This run uses the ASAP7 PDK with modified .lib files. The gates' delay, capacitance and power values were changed, so the results differ from those of the original ASAP7. The other PDK files (.lef, .gds, wire RC) are unchanged.

$ cat config.mk
export PLATFORM = asap7
export DESIGN_NAME = pwm_motor_decoder
export DESIGN_NICKNAME = d
export VERILOG_FILES = /design/src/rtl/pwm_motor_decoder.sv
export SDC_FILE = /design/constraint.sdc
export NUM_CORES = 1
export LEC_CHECK = 0
export ABC_AREA = 1
export BC_NLDM_LIB_FILES = /design/modified/asap7sc7p5t_AO_RVT_FF_nldm_211120.lib /design/modified/asap7sc7p5t_INVBUF_RVT_FF_nldm_220122.lib /design/modified/asap7sc7p5t_OA_RVT_FF_nldm_211120.lib /design/modified/asap7sc7p5t_SIMPLE_RVT_FF_nldm_211120.lib /design/modified/asap7sc7p5t_SEQ_RVT_FF_nldm_220123.lib
export BUFFER_PORTS_ARGS = -buffer_cell BUFx2_ASAP7_75t_R
export CAP_MARGIN = 10
export CORE_ASPECT_RATIO = 0.9
export CORE_UTILIZATION = 36
export CORNER = BC
export CTS_CLUSTER_SIZE = 28
export DETAILED_ROUTE_END_ITERATION = 7
export SKIP_LAST_GASP = 1
export SLEW_MARGIN = 40
export SYNTH_ARGS = -nofsm -noshare
export SYNTH_HDL_FRONTEND = slang
export SYNTH_HIERARCHICAL = 1
export SYNTH_MINIMUM_KEEP_SIZE = 0
export SYNTH_SLANG_ARGS = --single-unit
$ cat constraint.sdc
# times in ps, capacitances in fF
create_clock -name clk -period 763 [get_ports clk]
set_input_delay 152.6 -clock clk [delete_from_list [all_inputs] [get_ports clk]]
set_output_delay 152.6 -clock clk [all_outputs]
set_load 1 [all_outputs]
$ cat src/rtl/pwm_motor_decoder.sv
// Recovers the 8-level velocity code and direction bit from a motor PWM line
// and its two direction lines; strobes new_vel_o whenever the decoded command changes.

module pwm_motor_decoder_sync (
  input  logic clk,
  input  logic rst_n,
  input  logic d,
  output logic q
);
  logic meta;

  always_ff @(posedge clk or negedge rst_n) begin
    if (!rst_n) begin
      meta <= 1'b0;
      q    <= 1'b0;
    end else begin
      meta <= d;
      q    <= meta;
    end
  end
endmodule

module pwm_motor_decoder #(
  parameter int G_FREQ_CLK = 12000000,
  parameter int G_PWM_FRQ  = 25000
) (
  input  logic       clk,
  input  logic       rst_n,
  input  logic       pwm_i,
  input  logic       dir1_i,
  input  logic       dir2_i,
  output logic [2:0] vel_o,
  output logic       dir_o,
  output logic       new_vel_o,
  output logic       err_o
);
  localparam int C_SLICE   = G_FREQ_CLK / (G_PWM_FRQ * 8);
  localparam int C_PERIOD  = C_SLICE * 8;
  localparam int C_TIMEOUT = C_PERIOD + C_PERIOD / 2;
  localparam int CNT_W     = $clog2(C_TIMEOUT + 1);
  localparam int SUB_W     = $clog2(C_SLICE);
  localparam int NUM_LANES = 3;
  localparam int STAGES    = 2;

  typedef struct packed {
    logic [2:0] vel;
    logic       dir;
  } cmd_t;

  logic [NUM_LANES-1:0] in_raw, in_s;
  logic                 pwm_s, d1_s, d2_s, pwm_d;
  logic [STAGES:0]      vld_pipe;
  logic [CNT_W-1:0]     period_cnt;
  logic [SUB_W-1:0]     sub_cnt;
  logic [2:0]           hi_slices;
  logic                 have_edge;
  logic                 rise, timeout, dir_ok;
  logic                 do_commit, upd, err_nxt;
  cmd_t                 cur, meas;

  assign in_raw = {dir2_i, dir1_i, pwm_i};

  for (genvar g = 0; g < NUM_LANES; g++) begin : g_sync
    pwm_motor_decoder_sync u_sync (
      .clk   (clk),
      .rst_n (rst_n),
      .d     (in_raw[g]),
      .q     (in_s[g])
    );
  end

  assign pwm_s = in_s[0];
  assign d1_s  = in_s[1];
  assign d2_s  = in_s[2];

  // vld_pipe marks when pwm_d holds a real sample, so a line that is already
  // high at reset release is not mistaken for a rising edge.
  always_ff @(posedge clk or negedge rst_n) begin
    if (!rst_n) begin
      vld_pipe <= '0;
      pwm_d    <= 1'b0;
    end else begin
      vld_pipe <= {vld_pipe[STAGES-1:0], 1'b1};
      pwm_d    <= pwm_s;
    end
  end

  assign rise    = pwm_s & ~pwm_d & vld_pipe[STAGES];
  assign timeout = ~rise & (period_cnt == CNT_W'(C_TIMEOUT - 1));
  assign dir_ok  = d1_s ^ d2_s;

  always_ff @(posedge clk or negedge rst_n) begin
    if (!rst_n)                                  period_cnt <= '0;
    else if (rise || timeout)                    period_cnt <= '0;
    else if (period_cnt != CNT_W'(C_TIMEOUT))    period_cnt <= period_cnt + 1'b1;
  end

  // The rise cycle is itself a high cycle, hence the half-slice bias plus one:
  // hi_slices ends at floor((H + C_SLICE/2) / C_SLICE), saturated at 7.
  always_ff @(posedge clk or negedge rst_n) begin
    if (!rst_n) begin
      sub_cnt   <= '0;
      hi_slices <= '0;
    end else if (rise) begin
      sub_cnt   <= SUB_W'(C_SLICE / 2 + 1);
      hi_slices <= '0;
    end else if (pwm_s) begin
      if (sub_cnt == SUB_W'(C_SLICE - 1)) begin
        sub_cnt <= '0;
        if (hi_slices != 3'd7) hi_slices <= hi_slices + 3'd1;
      end else begin
        sub_cnt <= sub_cnt + 1'b1;
      end
    end
  end

  always_comb begin
    meas.vel  = hi_slices;
    meas.dir  = dir_ok ? d2_s : cur.dir;
    do_commit = 1'b0;
    err_nxt   = err_o;
    if (rise) begin
      if (have_edge) begin
        do_commit = 1'b1;
        err_nxt   = ~dir_ok;
      end
    end else if (timeout) begin
      if (pwm_s) begin
        err_nxt = 1'b1;
      end else begin
        do_commit = 1'b1;
        meas.vel  = 3'd0;
        err_nxt   = ~dir_ok;
      end
    end
  end

  assign upd = do_commit && (meas != cur);

  always_ff @(posedge clk or negedge rst_n) begin
    if (!rst_n) begin
      cur       <= '0;
      new_vel_o <= 1'b0;
      err_o     <= 1'b0;
      have_edge <= 1'b0;
    end else begin
      new_vel_o <= upd;
      err_o     <= err_nxt;
      if (upd)          cur       <= meas;
      if (rise)         have_edge <= 1'b1;
      else if (timeout) have_edge <= 1'b0;
    end
  end

  assign vel_o = cur.vel;
  assign dir_o = cur.dir;
endmodule
$ cat asap7_excerpts/config.mk
# Some lines of asap7/config.mk
# The design's config.mk overrides what is set with ?=.
export DONT_USE_CELLS          = *x1p*_ASAP7* *xp*_ASAP7*
export DONT_USE_CELLS          += SDF* ICG*
export IO_PLACER_H             ?= M4
export IO_PLACER_V             ?= M5
export PLACE_DENSITY ?= 0.60
export MIN_ROUTING_LAYER       ?= M2
export MIN_CLK_ROUTING_LAYER   ?= M4
export MAX_ROUTING_LAYER       ?= M7
$ cat asap7_excerpts/tech.lef
# Some lines of asap7/lef/asap7_tech_1x_201209.lef
LAYER M2
  TYPE ROUTING ;
  DIRECTION HORIZONTAL ;
  WIDTH 0.018 ;
  PITCH 0.045 0.036 ;
END M2
LAYER M3
  TYPE ROUTING ;
  DIRECTION VERTICAL ;
  PITCH 0.036 ;
  WIDTH 0.018 ;
END M3
LAYER M4
  TYPE ROUTING ;
  DIRECTION HORIZONTAL ;
  PITCH 0.048 ;
  WIDTH 0.024 ;
END M4
LAYER M5
  TYPE ROUTING ;
  DIRECTION VERTICAL ;
  PITCH 0.048 ;
  WIDTH 0.024 ;
END M5
LAYER M6
  TYPE ROUTING ;
  DIRECTION HORIZONTAL ;
  PITCH 0.064 ;
  WIDTH 0.032 ;
END M6
LAYER M7
  TYPE ROUTING ;
  DIRECTION VERTICAL ;
  PITCH 0.064 ;
  WIDTH 0.032 ;
  TYPE ROUTING ;
  DIRECTION VERTICAL ;
END M7
# Some lines of asap7/lef/asap7sc7p5t_28_R_1x_220121a.lef
SITE asap7sc7p5t
  CLASS CORE ;
  SIZE 0.054 BY 0.270 ;
END asap7sc7p5t
$ cat asap7_excerpts/setRC.tcl
# Some lines of asap7/setRC.tcl
# kohm/um and fF/um, for estimates until the routed wires are extracted.
set_layer_rc -layer M2 -resistance 4.62311E-02 -capacitance 1.84542E-01
set_layer_rc -layer M3 -resistance 3.63251E-02 -capacitance 1.53955E-01
set_layer_rc -layer M4 -resistance 2.03083E-02 -capacitance 1.89434E-01
set_layer_rc -layer M5 -resistance 1.93005E-02 -capacitance 1.71593E-01
set_layer_rc -layer M6 -resistance 1.18619E-02 -capacitance 1.76146E-01
set_layer_rc -layer M7 -resistance 1.25311E-02 -capacitance 1.47030E-01
set_wire_rc -signal -resistance 3.23151E-02 -capacitance 1.73323E-01
set_wire_rc -clock -resistance 5.13971E-02 -capacitance 1.44549E-01
$ cat asap7_excerpts/modified/cells.lib
/* Modified .lib (not the original ASAP7 values) */
/* An excerpt, not the whole library; the values are the modified ones that the flow read. It holds,
   for a selection of cell families, the type with the most instances after synthesis of the first
   run. It also covers part of the worst setup path after synthesis of the first run. Delay tables
   are given for some arcs of that path, cut to the rows and columns near its slews and loads.
   Further tables are examples, with their first few index points only. Units and nominal
   conditions, the same in each file, are given once. Everything else is left out. */
/* /design/modified/asap7sc7p5t_AO_RVT_FF_nldm_211120.lib (modified) */
library (asap7sc7p5t_AO_RVT_FF_nldm_211120) {
  delay_model : table_lookup;
  capacitive_load_unit (1,ff);
  leakage_power_unit : "1pW";
  time_unit : "1ps";
  voltage_unit : "1V";
  input_threshold_pct_fall : 50;
  input_threshold_pct_rise : 50;
  nom_voltage : 0.77;
  output_threshold_pct_fall : 50;
  output_threshold_pct_rise : 50;
  slew_lower_threshold_pct_fall : 10;
  slew_lower_threshold_pct_rise : 10;
  slew_upper_threshold_pct_fall : 90;
  slew_upper_threshold_pct_rise : 90;
  lu_table_template (delay_template_7x7_x1) {
    variable_1 : input_net_transition;
    variable_2 : total_output_net_capacitance;
  }
  cell (AO21x1_ASAP7_75t_R) {
    area : 0.08748;
    leakage_power () {
      value : 210.779;
    }
    pin (Y) {
      direction : output;
      function : "(A1 * A2) + (B)";
      timing () {
        related_pin : "A1";
        timing_sense : positive_unate;
        timing_type : combinational;
        cell_rise (delay_template_7x7_x1) {
          index_1 ("5, 10");
          index_2 ("0.72, 1.44");
          values ( \
            "20.181, 23.904", \
            "21.618, 25.347" \
          );
        }
      }
    }
    pin (A1) {
      direction : input;
      capacitance : 0.564207;
      rise_capacitance : 0.564207;
      fall_capacitance : 0.556553;
    }
    pin (A2) {
      direction : input;
      capacitance : 0.577097;
      rise_capacitance : 0.577097;
      fall_capacitance : 0.576941;
    }
    pin (B) {
      direction : input;
      capacitance : 0.577361;
      rise_capacitance : 0.570404;
      fall_capacitance : 0.577361;
    }
  }
}
/* /design/modified/asap7sc7p5t_INVBUF_RVT_FF_nldm_220122.lib (modified) */
library (asap7sc7p5t_INVBUF_RVT_FF_nldm_211120) {
  lu_table_template (delay_template_7x7_x1) {
    variable_1 : input_net_transition;
    variable_2 : total_output_net_capacitance;
  }
  power_lut_template (power_template_7x7_x1) {
    variable_1 : input_transition_time;
    variable_2 : total_output_net_capacitance;
  }
  cell (BUFx2_ASAP7_75t_R) {
    area : 0.0729;
    leakage_power () {
      value : 152.213;
    }
    pin (Y) {
      direction : output;
      function : "A";
    }
    pin (A) {
      direction : input;
      capacitance : 0.611665;
      rise_capacitance : 0.611665;
      fall_capacitance : 0.611308;
    }
  }
  cell (BUFx6f_ASAP7_75t_R) {
    area : 0.1458;
    pin (Y) {
      direction : output;
      function : "A";
      timing () {
        related_pin : "A";
        timing_sense : positive_unate;
        timing_type : combinational;
        cell_rise (delay_template_7x7_x1) {
          index_1 ("5, 10, 20");
          index_2 ("2.88, 5.76, 11.52");
          values ( \
            "16.993, 19.575, 24.04", \
            "19.3879, 21.9569, 26.3831", \
            "23.2414, 25.8402, 30.2855" \
          );
        }
      }
    }
    pin (A) {
      direction : input;
      capacitance : 1.41315;
      rise_capacitance : 1.41315;
      fall_capacitance : 1.4094;
    }
  }
  cell (INVx1_ASAP7_75t_R) {
    area : 0.04374;
    leakage_power () {
      value : 65.8847;
    }
    pin (Y) {
      direction : output;
      function : "!A";
      internal_power () {
        related_pin : "A";
        rise_power (power_template_7x7_x1) {
          index_1 ("5, 10, 20");
          index_2 ("0.72, 1.44");
          values ( \
            "0.115524, 0.118979", \
            "0.11123, 0.11331", \
            "0.11273, 0.113543" \
          );
        }
      }
    }
    pin (A) {
      direction : input;
      capacitance : 0.806785;
      rise_capacitance : 0.80674;
      fall_capacitance : 0.806785;
    }
  }
  cell (INVx2_ASAP7_75t_R) {
    area : 0.05832;
    pin (Y) {
      direction : output;
      function : "!A";
      timing () {
        related_pin : "A";
        timing_sense : negative_unate;
        timing_type : combinational;
        cell_rise (delay_template_7x7_x1) {
          index_1 ("10, 20, 40");
          index_2 ("1.44, 2.88");
          values ( \
            "9.91837, 13.4762", \
            "13.0491, 17.7954", \
            "17.3452, 23.6227" \
          );
        }
      }
    }
    pin (A) {
      direction : input;
      capacitance : 1.55813;
      rise_capacitance : 1.557;
      fall_capacitance : 1.55813;
    }
  }
}
/* /design/modified/asap7sc7p5t_OA_RVT_FF_nldm_211120.lib (modified) */
library (asap7sc7p5t_OA_RVT_FF_nldm_211120) {
  lu_table_template (delay_template_7x7_x1) {
    variable_1 : input_net_transition;
    variable_2 : total_output_net_capacitance;
  }
  cell (OAI21x1_ASAP7_75t_R) {
    area : 0.11664;
    leakage_power () {
      value : 122.71;
    }
    pin (Y) {
      direction : output;
      function : "(!A1 * !A2) + (!B)";
      timing () {
        related_pin : "A2";
        timing_sense : negative_unate;
        timing_type : combinational;
        cell_fall (delay_template_7x7_x1) {
          index_1 ("40, 80");
          index_2 ("1.44, 2.88, 5.76");
          values ( \
            "13.6157, 17.7966, 25.1096", \
            "16.6298, 21.9527, 30.8736" \
          );
        }
      }
    }
    pin (A1) {
      direction : input;
      capacitance : 1.63576;
      rise_capacitance : 1.63576;
      fall_capacitance : 1.61689;
    }
    pin (A2) {
      direction : input;
      capacitance : 1.42417;
      rise_capacitance : 1.42245;
      fall_capacitance : 1.42417;
    }
    pin (B) {
      direction : input;
      capacitance : 1.82013;
      rise_capacitance : 1.81932;
      fall_capacitance : 1.82013;
    }
  }
}
/* /design/modified/asap7sc7p5t_SIMPLE_RVT_FF_nldm_211120.lib (modified) */
library (asap7sc7p5t_SIMPLE_RVT_FF_nldm_250407) {
  lu_table_template (delay_template_7x7) {
    variable_1 : input_net_transition;
    variable_2 : total_output_net_capacitance;
  }
  power_lut_template (power_template_7x7) {
    variable_1 : input_transition_time;
    variable_2 : total_output_net_capacitance;
  }
  cell (AND3x1_ASAP7_75t_R) {
    area : 0.08748;
    cell_leakage_power : 127.675;
    leakage_power () {
      value : 127.675;
    }
    pin (Y) {
      direction : output;
      function : "(A * B * C)";
      timing () {
        related_pin : "B";
        timing_sense : positive_unate;
        timing_type : combinational;
        cell_rise (delay_template_7x7) {
          index_1 ("10, 20, 40");
          index_2 ("0.72, 1.44");
          values ( \
            "24.806, 28.4418", \
            "27.411, 31.067", \
            "31.1913, 34.946" \
          );
        }
      }
      internal_power () {
        related_pin : "C";
        rise_power (power_template_7x7) {
          index_1 ("5, 10");
          index_2 ("0.72, 1.44");
          values ( \
            "0.416444, 0.427753", \
            "0.404164, 0.415351" \
          );
        }
      }
    }
    pin (A) {
      direction : input;
      capacitance : 0.627189;
      rise_capacitance : 0.626325;
      fall_capacitance : 0.627189;
    }
    pin (B) {
      direction : input;
      capacitance : 0.587949;
      rise_capacitance : 0.587949;
      fall_capacitance : 0.577225;
    }
    pin (C) {
      direction : input;
      capacitance : 0.6196;
      rise_capacitance : 0.6196;
      fall_capacitance : 0.608139;
    }
  }
  cell (MAJx2_ASAP7_75t_R) {
    area : 0.13122;
    cell_leakage_power : 303.157;
    leakage_power () {
      value : 303.157;
    }
    pin (Y) {
      direction : output;
      function : "(A * B) + (A * C) + (B * C)";
      timing () {
        related_pin : "A";
        timing_sense : positive_unate;
        timing_type : combinational;
        cell_rise (delay_template_7x7) {
          index_1 ("5, 10, 20");
          index_2 ("1.44, 2.88");
          values ( \
            "28.8028, 33.259", \
            "31.3061, 35.7554", \
            "36.2579, 40.694" \
          );
        }
      }
    }
    pin (A) {
      direction : input;
      capacitance : 0.699694;
      rise_capacitance : 0.699694;
      fall_capacitance : 0.69937;
    }
    pin (B) {
      direction : input;
      capacitance : 1.32574;
      rise_capacitance : 1.31403;
      fall_capacitance : 1.32574;
    }
    pin (C) {
      direction : input;
      capacitance : 1.14168;
      rise_capacitance : 1.13898;
      fall_capacitance : 1.14168;
    }
  }
  cell (NAND2x1_ASAP7_75t_R) {
    area : 0.08748;
    cell_leakage_power : 149.697;
    leakage_power () {
      value : 149.697;
    }
    pin (Y) {
      direction : output;
      function : "(!A) + (!B)";
      timing () {
        related_pin : "B";
        timing_sense : negative_unate;
        timing_type : combinational;
        cell_fall (delay_template_7x7) {
          index_1 ("40, 80, 160");
          index_2 ("1.44, 2.88");
          values ( \
            "18.908, 26.7814", \
            "22.6522, 33.2124", \
            "26.1221, 40.0602" \
          );
        }
      }
    }
    pin (A) {
      direction : input;
      capacitance : 1.20846;
      rise_capacitance : 1.20846;
      fall_capacitance : 1.17075;
    }
    pin (B) {
      direction : input;
      capacitance : 1.21022;
      rise_capacitance : 1.20841;
      fall_capacitance : 1.21022;
    }
  }
  cell (NOR2x1_ASAP7_75t_R) {
    area : 0.08748;
    cell_leakage_power : 89.4522;
    leakage_power () {
      value : 89.4522;
    }
    pin (Y) {
      direction : output;
      function : "(!A * !B)";
    }
    pin (A) {
      direction : input;
      capacitance : 1.24196;
      rise_capacitance : 1.20013;
      fall_capacitance : 1.24196;
    }
    pin (B) {
      direction : input;
      capacitance : 1.25878;
      rise_capacitance : 1.25878;
      fall_capacitance : 1.25654;
    }
  }
  cell (NOR2x2_ASAP7_75t_R) {
    area : 0.1458;
    pin (Y) {
      direction : output;
      function : "(!A * !B)";
      timing () {
        related_pin : "A";
        timing_sense : negative_unate;
        timing_type : combinational;
        cell_fall (delay_template_7x7) {
          index_1 ("10, 20");
          index_2 ("2.88, 5.76");
          values ( \
            "15.3968, 20.6206", \
            "19.53, 25.3318" \
          );
        }
      }
    }
    pin (A) {
      direction : input;
      capacitance : 2.40347;
      rise_capacitance : 2.32421;
      fall_capacitance : 2.40347;
    }
    pin (B) {
      direction : input;
      capacitance : 2.5383;
      rise_capacitance : 2.5383;
      fall_capacitance : 2.53349;
    }
  }
  cell (OR5x1_ASAP7_75t_R) {
    area : 0.11664;
    cell_leakage_power : 114.953;
    leakage_power () {
      value : 114.953;
    }
    pin (Y) {
      direction : output;
      function : "(A) + (B) + (C) + (D) + (E)";
      timing () {
        related_pin : "A";
        timing_sense : positive_unate;
        timing_type : combinational;
        cell_rise (delay_template_7x7) {
          index_1 ("5, 10, 20");
          index_2 ("0.72, 1.44, 2.88");
          values ( \
            "19.5758, 23.0733, 29.4202", \
            "22.0563, 25.5534, 31.9156", \
            "26.1596, 29.6942, 36.0819" \
          );
        }
      }
    }
    pin (A) {
      direction : input;
      capacitance : 0.5333;
      rise_capacitance : 0.5333;
      fall_capacitance : 0.53151;
    }
    pin (B) {
      direction : input;
      capacitance : 0.491129;
      rise_capacitance : 0.480419;
      fall_capacitance : 0.491129;
    }
    pin (C) {
      direction : input;
      capacitance : 0.489246;
      rise_capacitance : 0.478015;
      fall_capacitance : 0.489246;
    }
    pin (D) {
      direction : input;
      capacitance : 0.489627;
      rise_capacitance : 0.477525;
      fall_capacitance : 0.489627;
    }
    pin (E) {
      direction : input;
      capacitance : 0.52795;
      rise_capacitance : 0.515077;
      fall_capacitance : 0.52795;
    }
  }
  cell (TIEHIx1_ASAP7_75t_R) {
    area : 0.04374;
    cell_leakage_power : 2.36968;
    leakage_power () {
      value : 2.36968;
    }
    pin (H) {
      direction : output;
      function : "1";
    }
  }
  cell (XOR2x2_ASAP7_75t_R) {
    area : 0.16038;
    cell_leakage_power : 209.768;
    leakage_power () {
      value : 209.768;
    }
    pin (Y) {
      direction : output;
      function : "(A * !B) + (!A * B)";
      timing () {
        related_pin : "A";
        timing_sense : non_unate;
        timing_type : combinational;
        cell_rise (delay_template_7x7) {
          index_1 ("20, 40, 80");
          index_2 ("1.44, 2.88");
          values ( \
            "28.9324, 31.6973", \
            "32.958, 35.7011", \
            "38.8627, 41.6132" \
          );
        }
      }
    }
    pin (A) {
      direction : input;
      capacitance : 0.955993;
      rise_capacitance : 0.88197;
      fall_capacitance : 0.955993;
    }
    pin (B) {
      direction : input;
      capacitance : 1.03847;
      rise_capacitance : 1.03847;
      fall_capacitance : 1.03219;
    }
  }
}
/* /design/modified/asap7sc7p5t_SEQ_RVT_FF_nldm_220123.lib (modified) */
library (asap7sc7p5t_SEQ_RVT_FF_nldm_220123) {
  lu_table_template (delay_template_7x7) {
    variable_1 : input_net_transition;
    variable_2 : total_output_net_capacitance;
  }
  power_lut_template (passive_power_template_7x1) {
    variable_1 : input_transition_time;
  }
  cell (DFFASRHQNx1_ASAP7_75t_R) {
    area : 0.37908;
    leakage_power () {
      value : 440.45;
    }
    pin (QN) {
      direction : output;
      function : "IQN";
      timing () {
        related_pin : "CLK";
        timing_sense : non_unate;
        timing_type : rising_edge;
        cell_fall (delay_template_7x7) {
          index_1 ("5, 10, 20");
          index_2 ("0.72, 1.44, 2.88, 5.76");
          values ( \
            "48.94, 54.1905, 62.6538, 75.5625", \
            "50.9932, 56.2504, 64.7146, 77.6194", \
            "54.7481, 59.997, 68.4728, 81.3782" \
          );
        }
      }
    }
    pin (CLK) {
      direction : input;
      capacitance : 0.659129;
      rise_capacitance : 0.659129;
      fall_capacitance : 0.658875;
      internal_power () {
        when : "(!D * !RESETN * !SETN * !QN)";
        rise_power (passive_power_template_7x1) {
          index_1 ("5, 10");
          values ( \
            "0.351225, 0.346143" \
          );
        }
      }
    }
    pin (D) {
      direction : input;
      capacitance : 0.816692;
      rise_capacitance : 0.816692;
      fall_capacitance : 0.812869;
    }
    pin (RESETN) {
      direction : input;
      capacitance : 1.05181;
      rise_capacitance : 1.05181;
      fall_capacitance : 1.0484;
    }
    pin (SETN) {
      direction : input;
      capacitance : 1.52544;
      rise_capacitance : 1.52236;
      fall_capacitance : 1.52544;
    }
    ff (IQN,IQNN) {
      clear : "!SETN";
      clocked_on : "CLK";
      next_state : "!D";
      preset : "!RESETN";
    }
  }
}
(results with the modified .lib)
Word-level counts from Yosys, hierarchy flattened
Cells that the tools add are included.

word-level totals
  memory bits (read-only) = 0
  register bits = 36
  input bits = 5
  memories = 0
  bits in latches = 0
  memory bits (writable) = 0
  logic and storage cells = 64

operators by class
  bitwise gates (word level) = 7
  equality and inequality tests = 6
  add/subtract/negate cells = 3
  multiply operators = 0
  multiplexer cells = 23
  reduce and logical (&&, ||, !) cells = 9
  magnitude comparators = 0
  shifts and indexed selects = 0
  div/mod/pow operators = 0

operators by type and width
  kind                                                             count
  3-bit two-way mux                                                7
  10-bit two-way mux                                               2
  6-bit two-way mux                                                3
  1-bit two-way mux                                                11
  10-bit by 1-bit adder with 10-bit output, second input constant  1
  10-bit equality test, second input constant                      1
  10-bit != test, second input constant                            1
  2-bit nonzero test                                               5
  6-bit by 1-bit adder with 6-bit output, second input constant    1
  6-bit equality test, second input constant                       1
  4-bit != test                                                    1
  3-bit by 1-bit adder with 3-bit output, second input constant    1
  1-bit AND                                                        3
  3-bit != test, second input constant                             1
  1-bit inverter                                                   3
  3-bit AND reduction                                              1
  2-bit != test, second input constant                             1
  2-bit AND reduction                                              1
  1-bit logical AND                                                1
  1-bit logical OR                                                 1
  1-bit bitwise XOR                                                1

Longest topological paths before layout
Gate-level depths: netlist of the first run.

  depth after elaboration = 9
  gate-level depth with buffers = 11
  mapped depth without buffers = 11

Cells and area by module
The synthesis of the first run kept the hierarchy.

by module, submodules not included
  module                  area an instance (µm²)  instances  cells each
  pwm_motor_decoder       23.022                  1          169
  pwm_motor_decoder_sync  0.919                   3          5

Least setup slack after synthesis of the first run
OpenSTA, ideal clock, no wires.

  path kind = reg2reg
  from = register g_sync[0].u_sync.q
  to = register cur, in the netlist dir_o
  path buffers = 1
  stages on the path, launching flop included = 12
  arrival time = 318.4 ps
  slack = 423.2 ps
  library setup time = 21.4 ps
  cell sequence = DFFASRHQNx1 > INVx2 > AND3x1 > BUFx6f > NOR2x2 > NAND2x2 > OAI21x1 > XOR2x2 > NAND2x2 > OAI21x1 > NAND2x1 > OAI21x1

between the ends
  word-level cells in the longest chain between the ends = 8

ends and longest elaborated chain
  what                     RTL line  source
  start, declared          8         output logic q
  start signal, assigned   18        q <= meta;
  1-bit AND (2 in series)  88        assign rise = pwm_s & ~pwm_d & vld_pipe[STAGES];
  1-bit inverter           89        assign timeout = ~rise & (period_cnt == CNT_W'(C_TIMEOUT - 1));
  1-bit AND                89
  3-bit two-way mux        127       end else if (timeout) begin
  3-bit two-way mux        122       if (rise) begin
  4-bit != test            138       assign upd = do_commit && (meas != cur);
  1-bit logical AND (*)    138
  end signal, assigned     149       if (upd) cur <= meas;
  end, declared            59        cmd_t cur, meas;

Mark *: on every way between the ends. The rest lies on a longest branch, timed or not.
A chain may end at the register's enable or synchronous reset.

Worst setup path after layout of the first run
  from = register g_sync[0].u_sync.q
  to = register cur, in the netlist vel_o[2]

between the ends
  word-level cells in the longest chain between the ends = 8

ends and longest elaborated chain
  what                     RTL line
  1-bit AND (2 in series)  88
  1-bit inverter           89
  1-bit AND                89
  3-bit two-way mux        127
  3-bit two-way mux        122
  4-bit != test            138
  1-bit logical AND        138

Parallel ways exist; a longest one is shown, timed or not.

The excerpt's cells in the synthesized netlist of the first run
cells by type
  cell type                     count  total area (µm²)
  INVx1                         37     1.618
  DFFASRHQNx1                   36     13.647
  AND3x1                        19     1.662
  NAND2x1                       17     1.487
  AO21x1                        16     1.400
  OAI21x1                       11     1.283
  NOR2x1                        8      0.700
  INVx2                         7      0.408
  TIEHIx1                       4      0.175
  XOR2x2                        3      0.481
  BUFx2                         2      0.146
  BUFx6f                        1      0.146
  NOR2x2                        1      0.146
  MAJx2                         1      0.131
  OR5x1                         1      0.117
  types not in the excerpt (9)  20     2.231
  all cells                     184    25.777

Cell delays on the worst setup path before layout of the first run
OpenSTA, ideal clock, no wires.

start of the path
  path kind = reg2reg
  clock arrival at the launching flip-flop = 0.0 ps

arcs
  cell type    pins       edges         input transition (ps)  fanout  load (fF)  cell delay (ps)
  DFFASRHQNx1  CLK -> QN  rise -> fall  0.0                    1       1.56       52.8
  INVx2        A -> Y     fall -> rise  26.4                   3       2.02       16.5
  AND3x1       B -> Y     rise -> rise  19.7                   1       1.41       30.8
  BUFx6f       A -> Y     rise -> rise  18.6                   7       7.59       26.7
  NOR2x2       A -> Y     rise -> fall  17.1                   2       3.30       19.1
  NAND2x2      B -> Y     fall -> rise  26.6                   7       8.07       34.7
  OAI21x1      A2 -> Y    rise -> fall  47.5                   2       2.57       17.6
  XOR2x2       A -> Y     fall -> rise  24.6                   1       2.48       31.9
  NAND2x2      B -> Y     rise -> fall  13.1                   1       1.62       10.8
  OAI21x1      A1 -> Y    fall -> rise  14.6                   9       11.33      41.5
  NAND2x1      B -> Y     rise -> fall  77.2                   1       1.82       25.1
  OAI21x1      B -> Y     fall -> rise  36.3                   1       0.82       10.7

at the end point
  arrival time = 318.4 ps
  required time = 741.6 ps
  slack = 423.2 ps

(results with the modified .lib)
==> out/results.tsv, run 1 <==
stage	metric	value	unit
setup_path	crit-path max cell delay	66	ps
placed_design	GP Congestion	0.532	
placed_design	port buffer count	10	
setup_path	Crit Reg-Reg Startpoint	g_sync[0].u_sync/q$_DFF_PN0_	
drt	vias post-DR	1528	
sta	setup TNS	0	ps
setup_path	WP buf/inv	1	
drt	DRT Pass-1 Iters	3	
sta	minimum clock period	417	ps
global_route	largest net degree at the start of global routing	37	
placed_design	dpl cell area	29.4	sq um
setup_path	reg2reg setup slack	346	ps
setup_path	kind of critical path	register to register	
drt	wire length per cell	1.22	um
sta	clk_skew	6.60	ps
clocking	CTS buffer count	5	
global_route	grt ovf	0	
setup_path	Setup crit start	g_sync[0].u_sync/q$_DFF_PN0_	
synthesis	mean post-synth cell area	0.140	sq um
setup_path	Startpoint Class	register	
cells_and_area	number of fill cells in the layout	380	
clocking	Skew-Pair Late Insertion Delay	64	ps
sta	achievable clock frequency	2.40	GHz
clocking	setup repair bufs after CTS	0	
cells_and_area	fraction of layout cells with a size suffix above 1	19.5	%
cells_and_area	Multi-input gate area	9.64	sq um
sta	Final Hold Fails	0	
pwr	worst vdd ir	1.24	mV
min_path	hold path depth	1	
setup_path	crit path capture type	register	
cells_and_area	Final Cell Area	29.9	sq um
clocking	clk root buf	BUFx2	
floorplan	Die Span X	10.9	um
drt	initial DRC count	23	
synthesis	distinct cell type count after synthesis	24	
clocking	clock transition at the registers of the reported paths	40	ps
global_route	vias in the first global route	1398	
clocking	Hold Buf Count CTS	0	
floorplan	core area	69.3	sq um
global_route	GRT Overall Usage	4.36	%
sta	fin crit share	54.6	%
setup_path	critical path endpoint	vel_o[2]$_DFFE_PN0P_	
sta	RSZ-0062 raised after global routing	false	
clocking	post-CTS sizing	0	
cells_and_area	Final #Nets	236	
floorplan	Starting Density	37.2	%
setup_path	crit-path max FO	12	
setup_path	most used cell, CP	OAI21x1	
drt	M3 Wirelength	164	um
synthesis	Gate Count Post-Synth	184	
cells_and_area	final core utilization	43.1	%
floorplan	Die ar.	109	sq um
setup_path	FF-to-FF End	vel_o[2]$_DFFE_PN0P_	
run	Max Cap Viol	0	
synthesis	sequential cell area fraction in the yosys report	52.9	%
cells_and_area	Layout Cells excl Fill	289	
global_route	first-pass GRT wire length	617	um
sta	max-slew violation count	0	
drt	Antenna Nets Post-Route	0	
sta	final setup vio count	0	
clocking	clock buffer depth	2	
drt	DRC errors left	0	
min_path	Hold WC Path Type	register to register	
setup_path	Required @ worst endpoint	808	ps
pwr	Pwr Density	6590	nW/um^2
sta	Slew @ Worst Pin	151	ps
cells_and_area	P&R area growth vs syn	16.0	%
floorplan	DIE HEIGHT	10.0	um
drt	top sig layer	M5	
setup_path	CP max-delay cell	DFFASRHQNx1	
drt	Routed M4 length	26	um
floorplan	row count	29	
clocking	TritonCTS Sinks	36	
synthesis	YS warnings	35	
clocking	TritonCTS clock tree	built	
setup_path	worst path cell trace	INVx2, AND3x1, NOR2x2, NAND2x2, OAI21x1, XOR2x2, NAND2x2, OAI21x1, NAND2x1, OAI21x1	
cells_and_area	ant diodes	0	
synthesis	Yosys reg bits	36	
drt	M2 wire length	155	um
sta	Slew HR	53.0	%
pwr	Leak	27.1	nW
drt	via-per-instance ratio	5.29	
synthesis	Synth Cell Area	25.8	sq um
drt	Routed WL	352	um
placed_design	hpwl dp	256	um
setup_path	CP Data Arrival Time	462	ps
floorplan	# IOs	11	
cells_and_area	sequential cell area	13.6	sq um
clocking	number of H-tree levels	2	
outcome	run status	finished clean	
setup_path	Crit. path cell count	10	
placed_design	Placed Instances	282	
setup_path	Reg2Reg Depth	10	
setup_path	CP top delay family	simple AND/OR/NAND/NOR gates	
-- Yosys cell counts, drive strengths merged --
master / number / area share, %
AND2: 5 / 1.7
MAJ: 1 / 0.51
OA22: 1 / 0.57
OR2: 1 / 0.34
INV: 44 / 7.9
TIEHI: 4 / 0.68
NAND2: 20 / 7.5
DFFASRHQN: 36 / 53
OA211: 1 / 0.45
OAI21: 11 / 5.0
OA21: 5 / 2.0
BUF: 3 / 1.1
XOR2: 3 / 1.9
AO21: 16 / 5.4
AO32: 1 / 0.45
NOR2: 9 / 3.3
AND3: 19 / 6.4
AOI21: 2 / 0.90
OR5: 1 / 0.45
AOI22: 1 / 0.57
-- how the worst min path moves through the flow --
stage / startpoint / to / slack (ps)
5_1_grt: g_sync[0].u_sync/meta$_DFF_PN0_ / g_sync[0].u_sync/q$_DFF_PN0_ / 44
3_5_place_dp: vld_pipe[1]$_DFF_PN0_ / vld_pipe[2]$_DFF_PN0_ / 47
4_1_cts: g_sync[0].u_sync/meta$_DFF_PN0_ / g_sync[0].u_sync/q$_DFF_PN0_ / 44
6_report: g_sync[0].u_sync/meta$_DFF_PN0_ / g_sync[0].u_sync/q$_DFF_PN0_ / 44
3_3_place_gp: vld_pipe[1]$_DFF_PN0_ / vld_pipe[2]$_DFF_PN0_ / 46
2_1_floorplan: vld_pipe[0]$_DFF_PN0_ / vld_pipe[1]$_DFF_PN0_ / 46
-- registers in the layout, indices dropped and copies added (netlist names) --
| register | cells |
|---|---|
| period_cnt | 10 |
| vel_o | 3 |
| pwm_d | 1 |
| sub_cnt | 6 |
| dir_o | 1 |
| have_edge | 1 |
| hi_slices | 3 |
| vld_pipe | 3 |
| g_sync.u_sync/meta | 3 |
| err_o | 1 |
| g_sync.u_sync/q | 3 |
| new_vel_o | 1 |
-- metal layers --
layer / vias up / GRT usage [%]
M1: 622 / -
M2: 847 / 10.5
M3: 52 / 7.95
M4: 7 / 1.59
M5: 0 / 1.41
M6: 0 / 0
M7: - / 0
-- layout by cell type, fill, tap and decap left out, drive strengths merged --
cell	netlist	routed
OAI21	11	11
TIEHI	4	37
AO32	1	1
MAJ	1	1
INV	44	45
AOI22	1	1
NAND2	20	20
BUF	3	16
OR5	1	1
OR2	1	1
OA211	1	1
OA21	5	5
DFFASRHQN	36	36
NOR2	9	9
XOR2	3	3
AO21	16	16
AND3	19	19
AND2	5	5
OA22	1	1
AOI21	2	2
-- power by group --
group	switching (W)	internal [W]
registers	0.0000111	0.0000776
logic	0.0000378	0.0000308
clock network	0.0000276	0.0000123
-- worst register-to-register path: stages, from the launching register on --
cell	delay (ps)
DFFASRHQNx1	66
INVx2	43
AND3x1	67
NOR2x2	34
NAND2x2	41
OAI21x1	20
XOR2x2	33
NAND2x2	11
OAI21x1	44
NAND2x1	29
OAI21x1	12
-- stage by stage --
stage	setup WS, ps	total power, W	hold WS [ps]
floorplan	423	0.000150	46.2
global placement	359	0.000159	46.4
detailed placement	354	0.000159	47.2
CTS	344	0.000198	43.9
global route	330	0.000205	44.3
finish	346	0.000197	43.9
-- final cells by class --
| type | instances | share of cell area [%] |
|---|---|---|
| inverter | 44 | 6.78 |
| timing repair buffer | 10 | 2.49 |
| clock buffer | 6 | 1.56 |
| clock inverter | 1 | 0.244 |
| tap | 58 | 5.66 |
| sequential | 36 | 45.6 |
| tie | 37 | 5.41 |
| multi-input combinational | 97 | 32.2 |
-- cells by family after synthesis --
family	after synthesis	share of synthesized area (%)
AO/OA/AOI/OAI	38	15.3
adder cells (fa/ha/maj)	1	0.509
other	4	0.679
AND/OR/NAND/NOR	55	19.7
XOR/XNOR	3	1.87
flip-flops	36	52.9
buffers and inverters	47	8.99
Note: power is estimated with default switching activity, not from simulation.
==> run 2: changes to the inputs <==
==> constraint.sdc (replaced) <==
# times in ps, capacitances in fF
create_clock -name clk -period 380 [get_ports clk]
set_input_delay 76 -clock clk [delete_from_list [all_inputs] [get_ports clk]]
set_output_delay 76 -clock clk [all_outputs]
set_load 1 [all_outputs]
(results with the modified .lib)
==> out/results.tsv, run 2 (same netlist as run 1, synthesis figures left out) <==
stage	metric	value	unit	change
outcome	run status	finished clean		
cells_and_area	Top reg by flops	period_cnt		
setup_path	most used cell, CP	OAI21x1		
cells_and_area	number of fill cells in the layout	369		-2.9%
drt	initial DRC count	19		-17%
pwr	clock share of power	22.8	%	+2.6 points
placed_design	hpwl dp	261	um	+1.8%
clocking	Skew-Pair Late Insertion Delay	63	ps	about the same
sta	Slew HR	52.3	%	-0.69 points
pwr	Seq pwr share	43.4	%	-1.6 points
pwr	Pwr Density	13500	nW/um^2	+110%
floorplan	Starting Density	37.2	%	unchanged
sta	setup TNS	0	ps	unchanged
cells_and_area	Final Cell Area	30.3	sq um	+1.5%
clocking	clk root buf	BUFx2		
pwr	combinational share of power	33.8	%	-1.0 points
pwr	Psw	0.000153	W	+100%
clocking	setup repair bufs after CTS	0		unchanged
placed_design	port buffer count	10		unchanged
cells_and_area	Largest register FFs	10		unchanged
setup_path	CP Data Arrival Time	407	ps	-55 ps
sta	final setup vio count	0		unchanged
placed_design	dpl cell area	29.6	sq um	+0.89%
sta	Fin Hold WS	6.17	ps	-37.8 ps
pwr	Int Power	0.000257	W	+110%
clocking	post-CTS sizing	0		unchanged
clocking	clock buffer depth	2		unchanged
drt	Routed WL	355	um	+0.85%
placed_design	GP Congestion	0.542		+1.9%
pwr	Leak	27.7	nW	+2.4%
floorplan	# IOs	11		unchanged
clocking	number of H-tree levels	2		unchanged
clocking	TritonCTS Sinks	36		unchanged
pwr	Sw Ratio	37.3	%	-1.5 points
sta	achievable clock frequency	2.76	GHz	+15%
cells_and_area	ant diodes	0		unchanged
setup_path	CP max-delay cell	DFFASRHQNx1		
sta	fin crit share	95.4	%	+41 points
drt	wire length per cell	1.21	um	-0.52%
sta	RSZ-0062 raised after global routing	false		
floorplan	DIE HEIGHT	10.0	um	unchanged
setup_path	Startpoint Class	register		
floorplan	Die ar.	109	sq um	unchanged
drt	DRC errors left	0		unchanged
run	Max Cap Viol	0		unchanged
global_route	largest net degree at the start of global routing	37		unchanged
clocking	TritonCTS clock tree	built		
clocking	CTS buffer count	5		unchanged
global_route	vias in the first global route	1391		-0.50%
min_path	Hold WC Path Type	primary input to register		
sta	Final Hold Fails	0		unchanged
global_route	grt ovf	0		unchanged
sta	minimum clock period	362	ps	-54.5 ps
setup_path	kind of critical path	register to register		
cells_and_area	fraction of layout cells with a size suffix above 1	20.9	%	+1.4 points
setup_path	crit-path max cell delay	71	ps	+5 ps
cells_and_area	Final #Nets	239		+1.3%
pwr	worst vdd ir	2.57	mV	+110%
setup_path	worst path cell trace	NOR2x1, NAND2x1, NOR2x2, NAND2x2, OAI21x1, XOR2x2, NAND2x2, OAI21x1, NAND2x1, OAI21x1		
global_route	first-pass GRT wire length	620	um	+0.49%
cells_and_area	largest registers	period_cnt: 10 flops, sub_cnt: 6 flops		
sta	clk_skew	5.72	ps	-0.880 ps
global_route	GRT Overall Usage	4.38	%	+0.019 points
floorplan	Die Span X	10.9	um	unchanged
drt	via-per-instance ratio	5.29		+0.12%
setup_path	Required @ worst endpoint	425	ps	-384 ps
clocking	Hold Buf Count CTS	0		unchanged
cells_and_area	final core utilization	43.8	%	+0.63 points
sta	max-slew violation count	0		unchanged
pwr	Tot Pwr	0.000411	W	+110%
cells_and_area	most frequent cells in the layout	37 x INVx1, 37 x TIEHIx1, 36 x DFFASRHQNx1		
setup_path	crit path capture type	register		
drt	Antenna Nets Post-Route	0		unchanged
setup_path	crit-path max FO	9		-3
cells_and_area	P&R area growth vs syn	17.7	%	
sta	Slew @ Worst Pin	153	ps	+2.20 ps
clocking	clock transition at the registers of the reported paths	42	ps	+2 ps
floorplan	core area	69.3	sq um	unchanged
floorplan	row count	29		unchanged
drt	vias post-DR	1551		+1.5%
drt	DRT Pass-1 Iters	2		-1
run 2: cell count changes in the layout (fill, tap and decap cells not counted), sizes merged:
cell  previous run  this run
BUF             16        21
INV             45        44
run 2: area by class of cell:
type	instances	area [sq um]	area share (%)
clock buffer	8	0.714	2.35
inverter	44	2.03	6.68
multi-input combinational	97	9.64	31.8
sequential	36	13.6	45.0
tap	58	1.69	5.57
tie	37	1.62	5.33
timing repair buffer	13	1.01	3.32
run 2: layer usage:
metal | vias up | wire length (um) | GRT usage [%]
M1 | 629 | - | -
M6 | 0 | 0 | 0
M4 | 10 | 22 | 1.96
M5 | 0 | 6 | 1.41
M3 | 47 | 162 | 7.44
M2 | 865 | 163 | 10.8
M7 | - | 0 | 0
run 2: worst max-delay path, delay by kind of cell, from the launching register on:
kind	cells	cell delay [ps]
and+or+nand+nor	6	164
DFF	1	71
xor gates and xnor gates	1	32
AOI/OAI and AO/OA	3	74
run 2: power groups by stage:
stage               clock [W]  combinational (W)  sequential, W
finish              0.0000938           0.000139       0.000178
detailed placement          0           0.000139       0.000182
floorplan                   0           0.000121       0.000180
CTS                 0.0000956           0.000139       0.000179
global route         0.000100           0.000146       0.000180
global placement            0           0.000138       0.000182
run 2: metrics by stage:
stage | setup WS (ps) | std cells
5_1_grt | 3.59 | 293
4_1_cts | 16.7 | 293
2_1_floorplan | 40.2 | 217
3_5_place_dp | 25.3 | 285
6_report | 17.6 | 293
3_3_place_gp | 32.4 | 285
run 2: final timing paths:
kind	startpoint	endpoint	slack [ps]	cells after the start
hold / removal	dir2_i	g_sync[2].u_sync/meta$_DFF_PN0_	6	1
max in group asynchronous	rst_n	g_sync[0].u_sync/meta$_DFF_PN0_	313	1
hold reg to reg	vld_pipe[1]$_DFF_PN0_	vld_pipe[2]$_DFF_PN0_	45	1
setup reg to reg	period_cnt[7]$_DFFE_PN0P_	vel_o[2]$_DFFE_PN0P_	18	10
setup / recovery	period_cnt[7]$_DFFE_PN0P_	vel_o[2]$_DFFE_PN0P_	18	10
min in group asynchronous	rst_n	vel_o[2]$_DFFE_PN0P_	27	1
==> run 3: changes to the inputs <==
--- a/config.mk
+++ b/config.mk
@@ -14,6 +14,7 @@
 export CORNER = BC
 export CTS_CLUSTER_SIZE = 28
 export DETAILED_ROUTE_END_ITERATION = 7
+export REMOVE_ABC_BUFFERS = 1
 export SKIP_LAST_GASP = 1
 export SLEW_MARGIN = 40
 export SYNTH_ARGS = -nofsm -noshare
(results with the modified .lib)
==> out/results.tsv, run 3 (same netlist as run 1, synthesis figures left out) <==
stage	metric	value	unit	change
run	Max Cap Viol	0		unchanged
pwr	Int Power	0.000258	W	+0.12%
cells_and_area	most frequent cells in the layout	37 x INVx1, 37 x TIEHIx1, 36 x DFFASRHQNx1		
pwr	Sw Ratio	37.4	%	+0.095 points
global_route	first-pass GRT wire length	606	um	-2.3%
cells_and_area	final core utilization	44.0	%	+0.21 points
setup_path	kind of critical path	register to register		
clocking	clock buffer depth	2		unchanged
global_route	GRT Overall Usage	4.32	%	-0.058 points
placed_design	port buffer count	10		unchanged
drt	initial DRC count	32		+13
outcome	run status	finished clean		
sta	achievable clock frequency	2.78	GHz	+0.67%
floorplan	Starting Density	37.2	%	unchanged
floorplan	# IOs	11		unchanged
setup_path	Required @ worst endpoint	426	ps	about the same
cells_and_area	Final #Nets	241		+0.84%
setup_path	CP top delay family	simple AND/OR/NAND/NOR gates		
placed_design	GP Congestion	0.550		+1.5%
placed_design	hpwl dp	255	um	-2.4%
clocking	post-CTS sizing	0		unchanged
sta	Final WS setup	20.0	ps	+2.41 ps
cells_and_area	Top reg by flops	period_cnt		
drt	Routed WL	357	um	+0.56%
sta	clk_skew	5.99	ps	+0.273 ps
drt	Antenna Nets Post-Route	0		unchanged
global_route	vias in the first global route	1363		-2.0%
sta	Slew HR	53.4	%	+1.1 points
floorplan	DIE HEIGHT	10.0	um	unchanged
pwr	Leak	27.9	nW	+0.55%
setup_path	Startpoint Class	register		
pwr	Psw	0.000154	W	+0.53%
min_path	hold path depth	1		unchanged
sta	Final Hold Fails	0		unchanged
setup_path	Crit. path cell count	10		unchanged
setup_path	WP buf/inv	0		unchanged
sta	fin crit share	94.7	%	-0.63 points
setup_path	most used cell, CP	OAI21x1		
clocking	clk root buf	BUFx2		
cells_and_area	ant diodes	0		unchanged
cells_and_area	P&R area growth vs syn	18.3	%	
drt	wire length per cell	1.21	um	-0.12%
floorplan	core area	69.3	sq um	unchanged
setup_path	CP max-delay cell	DFFASRHQNx1		
setup_path	Reg2Reg Depth	10		unchanged
cells_and_area	Largest register FFs	10		unchanged
placed_design	pre-CTS WS	28.6	ps	+3.27 ps
sta	Slew @ Worst Pin	149	ps	-3.65 ps
sta	setup TNS	0	ps	unchanged
clocking	TritonCTS Sinks	36		unchanged
cells_and_area	largest registers	period_cnt: 10 flops, sub_cnt: 6 flops		
setup_path	CP Data Arrival Time	406	ps	about the same
cells_and_area	fraction of layout cells with a size suffix above 1	21.5	%	+0.67 points
pwr	worst vdd ir	2.31	mV	-10%
floorplan	Die ar.	109	sq um	unchanged
sta	final setup vio count	0		unchanged
sta	minimum clock period	360	ps	-2.41 ps
floorplan	row count	29		unchanged
global_route	grt ovf	0		unchanged
setup_path	crit-path max cell delay	70	ps	about the same
setup_path	reg2reg setup slack	20	ps	+2 ps
setup_path	crit-path max FO	9		unchanged
setup_path	worst path cell trace	NOR2x1, NAND2x1, NOR2x2, NAND2x2, OAI21x1, XOR2x2, NAND2x2, OAI21x1, NAND2x1, OAI21x1		
global_route	largest net degree at the start of global routing	37		unchanged
clocking	Skew-Pair Late Insertion Delay	64	ps	about the same
drt	DRC errors left	0		unchanged
setup_path	crit path capture type	register		
clocking	number of H-tree levels	2		unchanged
min_path	Hold WC Path Type	primary input to register		
sta	max-slew violation count	0		unchanged
clocking	CTS buffer count	5		unchanged
sta	RSZ-0062 raised after global routing	false		
pwr	clock share of power	22.8	%	about the same
cells_and_area	Layout Cells excl Fill	295		+0.68%
placed_design	Placed Instances	285		unchanged
clocking	TritonCTS clock tree	built		
floorplan	Die Span X	10.9	um	unchanged
drt	vias post-DR	1581		+1.9%
pwr	Seq pwr share	43.3	%	about the same
pwr	Pwr Density	13500	nW/um^2	-0.20%
pwr	Tot Pwr	0.000412	W	+0.28%
clocking	clock transition at the registers of the reported paths	42	ps	about the same
clocking	setup repair bufs after CTS	0		unchanged
pwr	combinational share of power	33.9	%	about the same
drt	via-per-instance ratio	5.36		+1.2%
drt	DRT Pass-1 Iters	2		unchanged
==> run 3: cell count changes in the layout (fill, tap and decap cells not counted) <==
cell,change
BUFx2,+2
==> run 3: power by group through the flow <==
| stage | registers (W) | clock network (W) | logic, W |
|---|---|---|---|
| after floorplan | 0.000180 | 0 | 0.000120 |
| after global placement | 0.000182 | 0 | 0.000139 |
| after detailed placement | 0.000182 | 0 | 0.000139 |
| after CTS | 0.000178 | 0.0000966 | 0.000140 |
| after global routing | 0.000180 | 0.000100 | 0.000147 |
| final | 0.000178 | 0.0000940 | 0.000140 |
==> run 3: path summary, 6_finish.rpt <==
| kind | start | end |
|---|---|---|
| setup / recovery | period_cnt[6]$_DFFE_PN0P_ | dir_o$_DFFE_PN0P_ |
| hold / removal | pwm_i | g_sync[0].u_sync/meta$_DFF_PN0_ |
| setup reg to reg | period_cnt[6]$_DFFE_PN0P_ | dir_o$_DFFE_PN0P_ |
| hold reg to reg | vld_pipe[0]$_DFF_PN0_ | vld_pipe[1]$_DFF_PN0_ |
| max in group asynchronous | rst_n | sub_cnt[0]$_DFFE_PN0P_ |
| min in group asynchronous | rst_n | new_vel_o$_DFF_PN0_ |
==> run 3: repair_timing <==
item	4_1_cts	5_1_grt
setup endpoints to repair	0	0
hold buffers	0	2
endpoints found under the hold margin	0	2
==> run 3: through the flow <==
step / hold WS [ps] / cell area [sq um]
global route: 0.840 / 30.5
floorplan: 46.2 / 26.9
finish: 6.23 / 30.5
detailed placement: 46.9 / 29.6
global placement: 46.3 / 29.6
CTS: 3.25 / 30.3
==> run 3: layout make-up <==
cell class                 instances  area (sq um)
inverter                          44          2.03
clock buffer                       8         0.714
tie                               37          1.62
sequential                        36          13.6
fill                             361          38.9
tap                               58          1.69
multi-input combinational         97          9.64
timing repair buffer              15          1.15
==> run 3: routing by layer <==
metal  wire (um)  up-vias  GRT usage, %
M1             -      633             -
M2           160      882          10.5
M3           161       54          7.67
M4            26       12          1.67
M5             8        0          1.49
M6             0        0             0
M7             0        -             0
